## config.mk

```make
export PLATFORM = asap7
export DESIGN_NAME = jht_update_ctrl
export DESIGN_NICKNAME = d
export VERILOG_FILES = /design/src/rtl/jht_update_ctrl.sv
export SDC_FILE = /design/constraint.sdc
export NUM_CORES = 1
export LEC_CHECK = 0
export BUFFER_PORTS_ARGS = -buffer_cell BUFx3_ASAP7_75t_R
export CAP_MARGIN = 25
export CORE_MARGIN = 1
export CORE_UTILIZATION = 35
export CORNER = BC
export CTS_BUF_LIST = BUFx8_ASAP7_75t_R
export DETAILED_ROUTE_END_ITERATION = 10
export HOLD_SLACK_MARGIN = 5.0
export PLACE_DENSITY = 0.64
export REMOVE_ABC_BUFFERS = 1
export SKIP_LAST_GASP = 1
export SLEW_MARGIN = 25
export SYNTH_ARGS = -nofsm -noshare
export SYNTH_HDL_FRONTEND = slang
export SYNTH_SLANG_ARGS = --single-unit
export TNS_END_PERCENT = 50
```

## constraint.sdc

```tcl
# times in ps, capacitances in fF
create_clock -name clk -period 600 [get_ports clk]
set_input_delay 60 -clock clk [delete_from_list [all_inputs] [get_ports clk]]
set_output_delay 60 -clock clk [all_outputs]
set_load 1 [all_outputs]
```

## src/rtl/jht_update_ctrl.sv

```systemverilog
// Jump history table update controller.
// Buffers up to two executed-jump updates per cycle, drains one per cycle to
// the table's single write port, and runs the table-clear sweep after reset
// and after every flush.
module jht_update_ctrl #(
  parameter int SET_NUM    = 8,
  parameter int FIFO_DEPTH = 4,
  parameter int INDEX_BITS = $clog2(SET_NUM)
) (
  input  logic                          clk,
  input  logic                          resetn,
  input  logic                          flush,
  input  logic                          upd0_valid,
  input  logic [31:0]                   upd0_pc,
  input  logic [31:0]                   upd0_dest,
  input  logic                          upd1_valid,
  input  logic [31:0]                   upd1_pc,
  input  logic [31:0]                   upd1_dest,
  output logic                          tbl_we,
  output logic [31:0]                   tbl_pc,
  output logic [31:0]                   tbl_dest,
  output logic                          tbl_clr,
  output logic [INDEX_BITS-1:0]         tbl_clr_index,
  output logic                          init_done,
  output logic [$clog2(FIFO_DEPTH):0]   fifo_count,
  output logic [15:0]                   drop_cnt
);

  localparam int PW = $clog2(FIFO_DEPTH);
  localparam int CW = PW + 1;
  localparam logic [INDEX_BITS-1:0] LAST_IDX = INDEX_BITS'(SET_NUM - 1);

  typedef struct packed {
    logic [31:0] pc;
    logic [31:0] dest;
  } upd_t;

  typedef enum logic [1:0] {
    S_INIT  = 2'd0,
    S_RUN   = 2'd1,
    S_FLUSH = 2'd2
  } state_t;

  state_t                state, state_nxt;
  logic [INDEX_BITS-1:0] idx, idx_nxt;

  upd_t                  mem [FIFO_DEPTH];
  logic [PW-1:0]         rd_ptr, wr_ptr;
  logic [CW-1:0]         count;

  logic                  run;
  logic                  enq_en;
  logic                  coal;
  logic                  need0, need1;
  logic [1:0]            n_need, n_acc, n_drop;
  logic [CW:0]           free;
  upd_t                  e0, e1, head;
  logic [16:0]           drop_sum;

  // FSM state and sweep index register
  always_ff @(posedge clk or negedge resetn) begin
    if (!resetn) begin
      state <= S_INIT;
      idx   <= '0;
    end else begin
      state <= state_nxt;
      idx   <= idx_nxt;
    end
  end

  // Next state: sweep SET_NUM sets, then run; flush restarts the sweep
  always_comb begin
    state_nxt = state;
    idx_nxt   = idx;
    case (state)
      S_INIT, S_FLUSH: begin
        if (flush) begin
          idx_nxt = '0;
        end else if (idx == LAST_IDX) begin
          state_nxt = S_RUN;
          idx_nxt   = '0;
        end else begin
          idx_nxt = idx + INDEX_BITS'(1);
        end
      end
      S_RUN: begin
        if (flush) begin
          state_nxt = S_FLUSH;
          idx_nxt   = '0;
        end
      end
      default: begin
        state_nxt = S_INIT;
        idx_nxt   = '0;
      end
    endcase
  end

  // Table-facing outputs are derived from registered state only
  always_comb begin
    run           = (state == S_RUN);
    tbl_clr       = !run;
    tbl_clr_index = idx;
    init_done     = run;
    head          = mem[rd_ptr];
    tbl_we        = run && (count != '0);
    tbl_pc        = tbl_we ? head.pc   : 32'd0;
    tbl_dest      = tbl_we ? head.dest : 32'd0;
    fifo_count    = count;
  end

  // Enqueue decision: coalesce same-pc pairs, keep program order, drop overflow
  always_comb begin
    enq_en = run && !flush;
    coal   = upd0_valid && upd1_valid && (upd0_pc == upd1_pc);
    need0  = upd0_valid;
    need1  = upd1_valid && !coal;
    n_need = {1'b0, need0} + {1'b0, need1};
    free   = (CW+1)'(FIFO_DEPTH) - {1'b0, count} + {{CW{1'b0}}, tbl_we};

    // Youngest surviving entry goes second; a coalesced pair keeps pipe-1's dest
    e0 = upd0_valid ? '{pc: upd0_pc, dest: (coal ? upd1_dest : upd0_dest)}
                    : '{pc: upd1_pc, dest: upd1_dest};
    e1 = '{pc: upd1_pc, dest: upd1_dest};

    n_acc = 2'd0;
    if (enq_en) begin
      if (free >= (CW+1)'(2))      n_acc = n_need;
      else if (free == (CW+1)'(1)) n_acc = (n_need != 2'd0) ? 2'd1 : 2'd0;
      else                         n_acc = 2'd0;
    end
    n_drop   = enq_en ? (n_need - n_acc) : 2'd0;
    drop_sum = {1'b0, drop_cnt} + {15'd0, n_drop};
  end

  // FIFO pointers, occupancy and drop counter
  always_ff @(posedge clk or negedge resetn) begin
    if (!resetn) begin
      rd_ptr   <= '0;
      wr_ptr   <= '0;
      count    <= '0;
      drop_cnt <= '0;
    end else begin
      if (flush) begin
        rd_ptr <= '0;
        wr_ptr <= '0;
        count  <= '0;
      end else begin
        if (tbl_we) rd_ptr <= rd_ptr + PW'(1);
        wr_ptr <= wr_ptr + PW'(n_acc);
        count  <= count + CW'(n_acc) - CW'(tbl_we);
      end
      drop_cnt <= drop_sum[16] ? 16'hFFFF : drop_sum[15:0];
    end
  end

  // FIFO storage: up to two writes per cycle at consecutive slots
  always_ff @(posedge clk or negedge resetn) begin
    if (!resetn) begin
      for (int i = 0; i < FIFO_DEPTH; i++) mem[i] <= '0;
    end else begin
      if (n_acc != 2'd0) mem[wr_ptr] <= e0;
      if (n_acc == 2'd2) mem[wr_ptr + PW'(1)] <= e1;
    end
  end

endmodule
```

==> results.yml, run 1 <==
synthesis:
  synth_common_cells: "284 x DFFASRHQNx1, 198 x NAND2x1, 194 x INVx1"
  yosysSeqAreaShare_pct: 41.5
  synth.most_common_cell: "DFFASRHQNx1"
  synthArstFlopShare_pct: 100
  synth_cells: 1832
  syn_area_um2: 259
  postSynthAreaPerCell_um2: 0.142
  synth_top_cell_by_area: "DFFASRHQNx1"
  ys_types: 41
  synthTopCellsByArea: "DFFASRHQNx1 42%, OA211x2 8.7%, NAND2x1 6.7%, AO21x1 5.5%, BUFx2 3.7%"
  yosys.area.top_type_share_pct: 41.5
  synth_seq_cells: 284
  synth_warnings: 1
  ys.flop_type: "DFFASRHQNx1"
routing:
  routed_wl_um: 7370
  wl_m3_um: 3510
  viasPerCell: 8.19
  wl_m4_um: 1050
  remaining_drc_errors: 0
  ant_nets: 0
  dr.pass1.iters: 6
  wl_m2_um: 2550
  drt_iter0_drc: 770
  num_vias: 20700
  routedWlPerCell_um: 2.92
timing:
  period_needed_ps: 428
  finalSetupTns_ps: 0
  max_clock_freq_ghz: 2.34
  worstMarginPinSlew_ps: 238
  rsz0062_at_grt: "no"
  hold_violations: 0
  worst_slack_ps: 172
  setup_viol: 0
  relSlewSlack_pct: 25.8
  maxSlewViolCount: 0
  fin_skew_ps: 3.87
  timing.hold.ws_ps: 8.58
  period_share_pct: 71.3
power:
  p_switching_w: 0.000524
  p_leak_nw: 159
  peakVddDrop_mv: 2.61
  p_sw_share_pct: 28.7
  p_int_w: 0.00130
  combPwrFrac_pct: 22.0
  power_density_mw_per_mm2: 6130
  seq_power_share_pct: 42.8
  pwr-share-clk_pct: 35.2
worst_setup_path:
  path_cells: "INVx1, NAND2x1, OR5x1, OA211x2, AO21x2, OR3x4, FAx1, INVx1, OR3x1, NOR2x1, AND3x1, OR4x1, OR3x1, AND2x2"
  rr_worst_depth: 14
  cp_slowest_cell: "DFFASRHQNx1"
  criticalPathCategory: "register to register"
  required_ps: 649
  end_kind: "register"
  critPathMaxStageDelay_ps: 50
  endpoint: "drop_cnt[13]$_DFF_PN0_"
  r2r-end: "drop_cnt[13]$_DFF_PN0_"
  r2r_slack_ps: 172
  crit_fanout: 14
  worstPathArrival_ps: 477
  start_kind: "register"
  r2r_start: "state[0]$_DFFE_PN0P_"
  crit_start: "state[0]$_DFFE_PN0P_"
global_route:
  grt_max_degree: 87
  grt_pass1_wl_um: 10900
  track_usage_pct: 10.1
  grt_overflow: 0
  grt_pass1_vias: 18300
final_layout:
  fin_cells: 2522
  fin_nets: 2380
  final_util_pct: 40.6
  drive_gt1_share_pct: 30.8
  diodes: 0
  area_growth_syn_to_layout_pct: 14.9
cts:
  cts_buffers: 38
  clk_latency_ps: 63
  cts_resized: 0
  cts_tree: "done"
  path_clk_slew_ps: 11
  holdBufCountCts: 0
  cts.sinks: 284
  clk_path_buf_depth: 3
  htreeDepth: 2
  cts_setup_buffers: 0
  root_buffer: "BUFx8"
job:
  maxCapViolCount: 0
placement:
  dp_slack_ps: 158
  port_buffers: 221
  post-place-cells: 2454
  dp.final_hpwl_um: 4470
  routabilityCongestion: 0.562
die:
  die_w_um: 29.2
  initial_utilization_pct: 35.4
  rows: 100
  pin_count: 222
  die_area_um2: 854
  design.core.area_um2: 733
  die_h_um: 29.2
hold_path:
  min_path_type: "input pin to asynchronous set/reset pin"
outcome:
  status: "complete, no violations"
## state kept, by name, summed over array words and instances, names as in the netlist
register / count
fifo_count: 3
state: 2
tbl_clr_index: 3
drop_cnt: 16
wr_ptr: 2
mem: 256
rd_ptr: 2
## layout make-up
class / instances / area [um^2]
Fill cell: 3557 / 435
Multi-Input combinational cell: 1189 / 130
Sequential cell: 284 / 108
Timing Repair Buffer: 251 / 22.6
Tie cell: 284 / 12.4
Inverter: 197 / 8.76
Clock buffer: 48 / 8.40
Tap cell: 251 / 7.32
Clock inverter: 18 / 0.919
## cell usage in the layout, fill, tap and decap left out, types with 2 or more instances in the layout
master / instances
AND2x2: 6
AND3x1: 8
AND4x1: 10
AO21x1: 163
AO21x2: 12
AO221x1: 64
AO32x1: 64
AOI21x1: 69
BUFx10: 2
BUFx3: 242
BUFx6f: 6
BUFx8: 48
DFFASRHQNx1: 284
FAx1: 2
INVx1: 206
INVx2: 5
INVx3: 2
NAND2x1: 198
NAND2x2: 2
NOR2x1: 107
OA211x2: 193
OA21x2: 71
OAI21x1: 12
OAI22x1: 65
OR2x2: 7
OR3x1: 16
OR3x2: 7
OR3x4: 4
OR4x1: 15
OR4x2: 6
OR5x1: 5
TIEHIx1: 284
XNOR2x2: 43
XOR2x2: 32
## worst min-delay path by stage
stage	endpoint	slack [ps]	cells past startpoint
floorplan	mem[31]$_DFF_PN0_	38	1
global placement	mem[8]$_DFF_PN0_	39	1
detailed placement	mem[31]$_DFF_PN0_	39	1
CTS	state[0]$_DFFE_PN0P_	6	2
global route	mem[194]$_DFF_PN0_	5	1
finish	mem[66]$_DFF_PN0_	9	1
## cells by family after synthesis
family	Yosys count	share of synthesized area, %
AND/OR/NAND/NOR	397	13.9
XOR/XNOR	75	4.64
other	1	0.0169
AO/OA/AOI/OAI	715	31.4
flip-flops	284	41.5
buffers and inverters	358	8.41
adder cells (fa/ha/maj)	2	0.157
## through the flow
stage	power [W]	instance area (um^2)
after floorplan	0.00109	259
after global placement	0.00118	288
after detailed placement	0.00119	288
after CTS	0.00183	298
after global routing	0.00188	298
final	0.00183	298
## worst max-delay path: cells and delay by family, from the launching register on
family	cells	cell delay, ps
buf+inv	2	37
simple gates	9	246
compound gates	2	49
flops	1	50
fa+ha+maj	1	27
## power groups by stage
stage / Combinational, W / Clock [W] / Sequential [W]
3_5_place_dp: 0.000396 / 0 / 0.000794
4_1_cts: 0.000398 / 0.000651 / 0.000782
3_3_place_gp: 0.000393 / 0 / 0.000792
2_1_floorplan: 0.000303 / 0 / 0.000786
5_1_grt: 0.000419 / 0.000675 / 0.000787
6_report: 0.000401 / 0.000643 / 0.000782
## per-layer routing
layer	GRT usage, %	vias up	share of wire (%)
M1	-	7048	-
M2	23.9	11500	35
M3	19.8	1830	48
M4	3.33	238	14
M5	2.39	2	3.5
M6	0	0	0.014
M7	0	-	0
Power figures use the tool's default switching activity.
==> inputs of run 2 (changes only) <==
--- a/config.mk
+++ b/config.mk
@@ -13,7 +13,7 @@
 export CTS_BUF_LIST = BUFx8_ASAP7_75t_R
 export DETAILED_ROUTE_END_ITERATION = 10
 export HOLD_SLACK_MARGIN = 5.0
-export PLACE_DENSITY = 0.64
+export PLACE_DENSITY = 0.66
 export REMOVE_ABC_BUFFERS = 1
 export SKIP_LAST_GASP = 1
 export SLEW_MARGIN = 25
==> constraint.sdc (replaced) <==
# times in ps, capacitances in fF
create_clock -name clk -period 350 [get_ports clk]
set_input_delay 35 -clock clk [delete_from_list [all_inputs] [get_ports clk]]
set_output_delay 35 -clock clk [all_outputs]
set_load 1 [all_outputs]
==> run 2 against run 1 <==
  * The run now ends with negative setup slack unresolved
  * Non-clock buffer count rose by 277
  * Critical path depth unchanged
  * Sequential share of layout area down 2.6 points
  * Count of clock-buffer cells in the layout is 6 lower
  * Die area stayed put
  * Clock skew is 0.26 ps higher
  * Design area is 7.8% higher
  * Utilization increased by 3.2 points
  * Critical endpoint is now drop_cnt[14]$_DFF_PN0_
  * Cell count grew 11%
==> results.yml, run 2 (synthesized netlist as in run 1, its figures left out) <==
worst_setup_path:
  end_kind: "register"
  endpoint: "drop_cnt[14]$_DFF_PN0_"
  rr_worst_depth: 14
  crit_fanout: 3
  crit_start: "fifo_count[0]$_DFF_PN0_"
  criticalPathCategory: "register to register"
  r2r-end: "drop_cnt[14]$_DFF_PN0_"
  worstPathArrival_ps: 414
  r2r_start: "fifo_count[0]$_DFF_PN0_"
  required_ps: 407
  r2r_slack_ps: -7
  start_kind: "register"
final_layout:
  drive_gt1_share_pct: 38.1
  largest-register: "mem"
  diodes: 0
  area_growth_syn_to_layout_pct: 23.9
  seq_area_um2: 108
  multiInputGateArea_um2: 130
  largest_reg_flops: 256
  finalInstanceArea_um2: 321
  fill_cells: 3578
  final_common_cell: "BUFx3"
  fin_nets: 2656
  fin_cells: 2797
  reg_top3: "mem: 256 flops, drop_cnt: 16 flops"
  layout_common_cells: "361 x BUFx3, 284 x DFFASRHQNx1, 284 x TIEHIx1"
placement:
  dp.final_hpwl_um: 4890
  placement.cell_area_um2: 302
  port_buffers: 221
  routabilityCongestion: 0.568
  dp_slack_ps: -39.8
  post-place-cells: 2596
job:
  maxCapViolCount: 0
cts:
  root_buffer: "BUFx8"
  cts_buffers: 37
  cts.sinks: 284
  htreeDepth: 2
  cts_tree: "done"
  clk_latency_ps: 63
  path_clk_slew_ps: 12
  clk_path_buf_depth: 3
die:
  initial_utilization_pct: 35.4
  pin_count: 222
  die_h_um: 29.2
  die_area_um2: 854
  rows: 100
  design.core.area_um2: 733
  die_w_um: 29.2
timing:
  max_clock_freq_ghz: 2.80
  worstMarginPinSlew_ps: 157
  maxSlewViolCount: 0
  timing.hold.ws_ps: 10.1
  setup_viol: 2
  fin_skew_ps: 4.13
  relSlewSlack_pct: 50.9
  worst_slack_ps: -6.97
  rsz0062_at_grt: "yes"
  hold_violations: 0
  period_share_pct: 102
  period_needed_ps: 357
power:
  p_sw_share_pct: 29.3
  power_density_mw_per_mm2: 9690
  p_leak_nw: 181
  seq_power_share_pct: 43.1
  pwr-share-clk_pct: 32.8
  p_switching_w: 0.000910
  peakVddDrop_mv: 3.29
  p_int_w: 0.00220
  combPwrFrac_pct: 24.1
outcome:
  violations: "negative setup slack"
  status: "complete, but fails checks"
routing:
  remaining_drc_errors: 0
  drt_iter0_drc: 599
  dr.pass1.iters: 5
  routedWlPerCell_um: 2.71
  num_vias: 21700
  ant_nets: 0
  routed_wl_um: 7570
  viasPerCell: 7.76
global_route:
  grt_pass1_wl_um: 11300
  grt_pass1_vias: 19600
  grt_overflow: 0
  track_usage_pct: 10.4
  grt_max_degree: 66
hold_path:
  min_path_type: "input pin to register"
run 2: worst min-delay path by stage:
stage | cells after the start | slack, ps | startpoint | end
2_1_floorplan | 0 | 18 | resetn | drop_cnt[0]$_DFF_PN0_
3_3_place_gp | 1 | 39 | mem[27]$_DFF_PN0_ | mem[27]$_DFF_PN0_
3_5_place_dp | 1 | 39 | mem[31]$_DFF_PN0_ | mem[31]$_DFF_PN0_
4_1_cts | 4 | 5 | flush | state[0]$_DFFE_PN0P_
5_1_grt | 4 | 7 | flush | state[0]$_DFFE_PN0P_
6_report | 4 | 10 | upd1_pc[17] | mem[177]$_DFF_PN0_
run 2: layout make-up:
class                   count  share of cell area, %
tie cells                 284                   3.87
well taps                 251                   2.28
inverters                 197                   2.72
clock buffers              42                   2.29
repair buffers            528                   14.5
clock inverters            22                  0.331
multi-input cells        1189                   40.5
flip-flops and latches    284                   33.5
run 2: timing repair:
action	4_1_cts	5_1_grt
hold endpoints to repair	314	0
hold buffers	133	0
setup buffers	3	1
endpoints found under the setup margin	15	15
pin swaps	11	10
resized for setup	6	1
run 2: power groups by stage:
stage | clock network (W) | registers, W | logic, W
final | 0.00102 | 0.00134 | 0.000748
after global routing | 0.00108 | 0.00135 | 0.000783
after CTS | 0.00103 | 0.00134 | 0.000745
after detailed placement | 0 | 0.00136 | 0.000707
after global placement | 0 | 0.00136 | 0.000699
after floorplan | 0 | 0.00135 | 0.000519
run 2: per-stage QoR:
step                setup TNS, ps  total power (W)  utilization, %
finish                      -10.8          0.00311            43.8
global route                -60.7          0.00321            43.8
CTS                         -21.5          0.00312            43.8
detailed placement           -487          0.00207            41.2
global placement             -460          0.00206            41.2
floorplan                  -46576          0.00187               -
run 2: worst max-delay path: stages, from the launching register on:
cell	delay [ps]
DFFASRHQNx1	45
INVx2	7
AO32x2	28
OR5x1	29
OA211x2	28
AO21x2	19
OR3x4	34
FAx1	20
INVx1	13
OR3x1	26
OR3x1	24
OR2x2	19
OR4x1	25
OR3x1	20
OA21x2	13
run 2: metal layers:
| layer | track usage (%) | routed length, um |
|---|---|---|
| M3 | 21.7 | 3830 |
| M7 | 0 | 0 |
| M2 | 24.0 | 2530 |
| M5 | 2.04 | 208 |
| M4 | 2.89 | 1010 |
| M6 | 0 | 0 |
==> inputs of run 3 (changes only) <==
--- a/config.mk
+++ b/config.mk
@@ -15,6 +15,7 @@
 export HOLD_SLACK_MARGIN = 5.0
 export PLACE_DENSITY = 0.66
 export REMOVE_ABC_BUFFERS = 1
+export SETUP_SLACK_MARGIN = 30.0
 export SKIP_LAST_GASP = 1
 export SLEW_MARGIN = 25
 export SYNTH_ARGS = -nofsm -noshare
==> run 3 against run 2 <==
  * The run still ends with negative setup slack unresolved
  * Via count about the same
  * Sequential share of layout area about the same
  * Clock skew rose by 0.21 ps
  * Wire length up 0.26%
  * Critical path depth unchanged
  * Maximum frequency is essentially flat
  * Register-to-register slack is essentially flat
  * Power barely moved
  * Worst setup slack worse by 0.28 ps
  * Non-clock buffer count grew 3
==> results.yml, run 3 (synthesized netlist as in run 1, its figures left out) <==
worst_setup_path:
  end_kind: "register"
  worst-path-buf-inv: 2
  required_ps: 407
  crit_fanout: 3
  critPathMaxStageDelay_ps: 45
  criticalPathCategory: "register to register"
  critical_path.top_delay_family: "simple AND/OR/NAND/NOR gates"
  crit_top_cell: "OR3x1"
  worstPathArrival_ps: 415
  cp_slowest_cell: "DFFASRHQNx1"
  path_cells: "INVx2, AO32x2, OR5x1, OA211x2, AO21x2, OR3x4, FAx1, INVx1, OR3x1, OR3x1, OR2x2, OR4x1, OR3x1, OA21x2"
  start_kind: "register"
final_layout:
  fill_cells: 3607
  layout_common_cells: "362 x BUFx3, 284 x DFFASRHQNx1, 284 x TIEHIx1"
  reg_top3: "mem: 256 flops, drop_cnt: 16 flops"
  diodes: 0
  fin_nets: 2659
  final_common_cell: "BUFx3"
  drive_gt1_share_pct: 38.2
  largest-register: "mem"
  area_growth_syn_to_layout_pct: 24.0
  largest_reg_flops: 256
timing:
  worstMarginPinSlew_ps: 164
  setup_viol: 2
  worst_slack_ps: -7.26
  hold_violations: 0
  maxSlewViolCount: 0
  relSlewSlack_pct: 48.8
  period_share_pct: 102
  max_clock_freq_ghz: 2.80
  period_needed_ps: 357
  fin_skew_ps: 4.33
  rsz0062_at_grt: "yes"
  finalSetupTns_ps: -11.4
global_route:
  track_usage_pct: 10.4
  grt_overflow: 0
  grt_pass1_wl_um: 11400
  grt_max_degree: 66
  grt_pass1_vias: 19600
cts:
  root_buffer: "BUFx8"
  cts_tree: "done"
  path_clk_slew_ps: 12
  htreeDepth: 2
  clk_latency_ps: 63
  cts_buffers: 37
  clk_path_buf_depth: 3
  cts.sinks: 284
routing:
  remaining_drc_errors: 0
  drt_iter0_drc: 555
  ant_nets: 0
  routedWlPerCell_um: 2.71
  num_vias: 21700
  viasPerCell: 7.75
  routed_wl_um: 7590
  dr.pass1.iters: 4
die:
  design.core.area_um2: 733
  die_h_um: 29.2
  pin_count: 222
  initial_utilization_pct: 35.4
  die_area_um2: 854
  rows: 100
  die_w_um: 29.2
placement:
  dp.final_hpwl_um: 4890
  port_buffers: 221
  routabilityCongestion: 0.568
outcome:
  violations: "negative setup slack"
  status: "complete, but fails checks"
hold_path:
  min_path_type: "input pin to register"
power:
  power_density_mw_per_mm2: 9680
  finalPower_w: 0.00311
  p_leak_nw: 181
  peakVddDrop_mv: 3.23
job:
  maxCapViolCount: 0
-- run 3: cell types whose count changed in the layout (fill, tap and decap cells not counted) --
cell / delta
BUFx6f: +1
BUFx4f: +1
BUFx3: +1
-- run 3: path summary, 6_finish.rpt --
| check | slack, ps | end | cells past startpoint | startpoint |
|---|---|---|---|---|
| worst min-delay path | 10 | mem[177]$_DFF_PN0_ | 4 | upd1_pc[17] |
| max in group asynchronous | 249 | mem[88]$_DFF_PN0_ | 5 | resetn |
| min in group asynchronous | 18 | mem[206]$_DFF_PN0_ | 4 | resetn |
| worst max register to register | -7 | drop_cnt[14]$_DFF_PN0_ | 14 | fifo_count[0]$_DFF_PN0_ |
| worst min register to register | 40 | mem[203]$_DFF_PN0_ | 1 | mem[203]$_DFF_PN0_ |
| worst max-delay path | -7 | drop_cnt[14]$_DFF_PN0_ | 14 | fifo_count[0]$_DFF_PN0_ |
-- run 3: power by group --
group | switching [W] | total [W] | internal, W
Sequential | 0.000124 | 0.00134 | 0.00122
Clock | 0.000465 | 0.00102 | 0.000556
Combinational | 0.000320 | 0.000749 | 0.000429
Total | 0.000910 | 0.00311 | 0.00220
-- run 3: worst min-delay path, cell delays in order --
cell and delay [ps]:
BUFx3 10, BUFx2 12, BUFx3 14, AO21x1 15
-- run 3: cell type report --
| class | count | area (um^2) | share of cell area [%] |
|---|---|---|---|
| Clock buffer | 42 | 7.35 | 2.29 |
| Multi-Input combinational cell | 1189 | 130 | 40.5 |
| Timing Repair Buffer | 531 | 46.8 | 14.6 |
| Sequential cell | 284 | 108 | 33.5 |
| Inverter | 197 | 8.75 | 2.72 |
| Tap cell | 251 | 7.32 | 2.28 |
| Clock inverter | 22 | 1.06 | 0.331 |
| Tie cell | 284 | 12.4 | 3.86 |
-- run 3: metrics by stage --
stage	instance area, um^2	worst slack (ps)	instances	hold slack (ps)	utilization, %
floorplan	259	-400	1954	18.1	-
global placement	302	-38.7	2596	39.1	41.2
detailed placement	302	-39.8	2596	39.5	41.2
CTS	321	-11.1	2796	5.26	43.8
global route	321	-16.4	2800	6.56	43.8
finish	321	-7.26	2800	9.65	43.8
-- run 3: layer usage --
metal  track usage (%)  vias to the layer above  wire length (um)
M1                   -                     7605                 -
M2                24.1                    12100              2550
M3                21.8                     1814              3840
M4                2.87                      189               992
M5                2.03                        2               211
M6                   0                        0                 0
M7                   0                        -                 0
-- run 3: what timing repair did --
item                                   CTS  global route
gates resized for setup                  7             2
hold buffers                           133             0
setup endpoints to repair               29            66
setup buffers                            3             4
endpoints found under the hold margin  314             0
pin swaps                               15             8
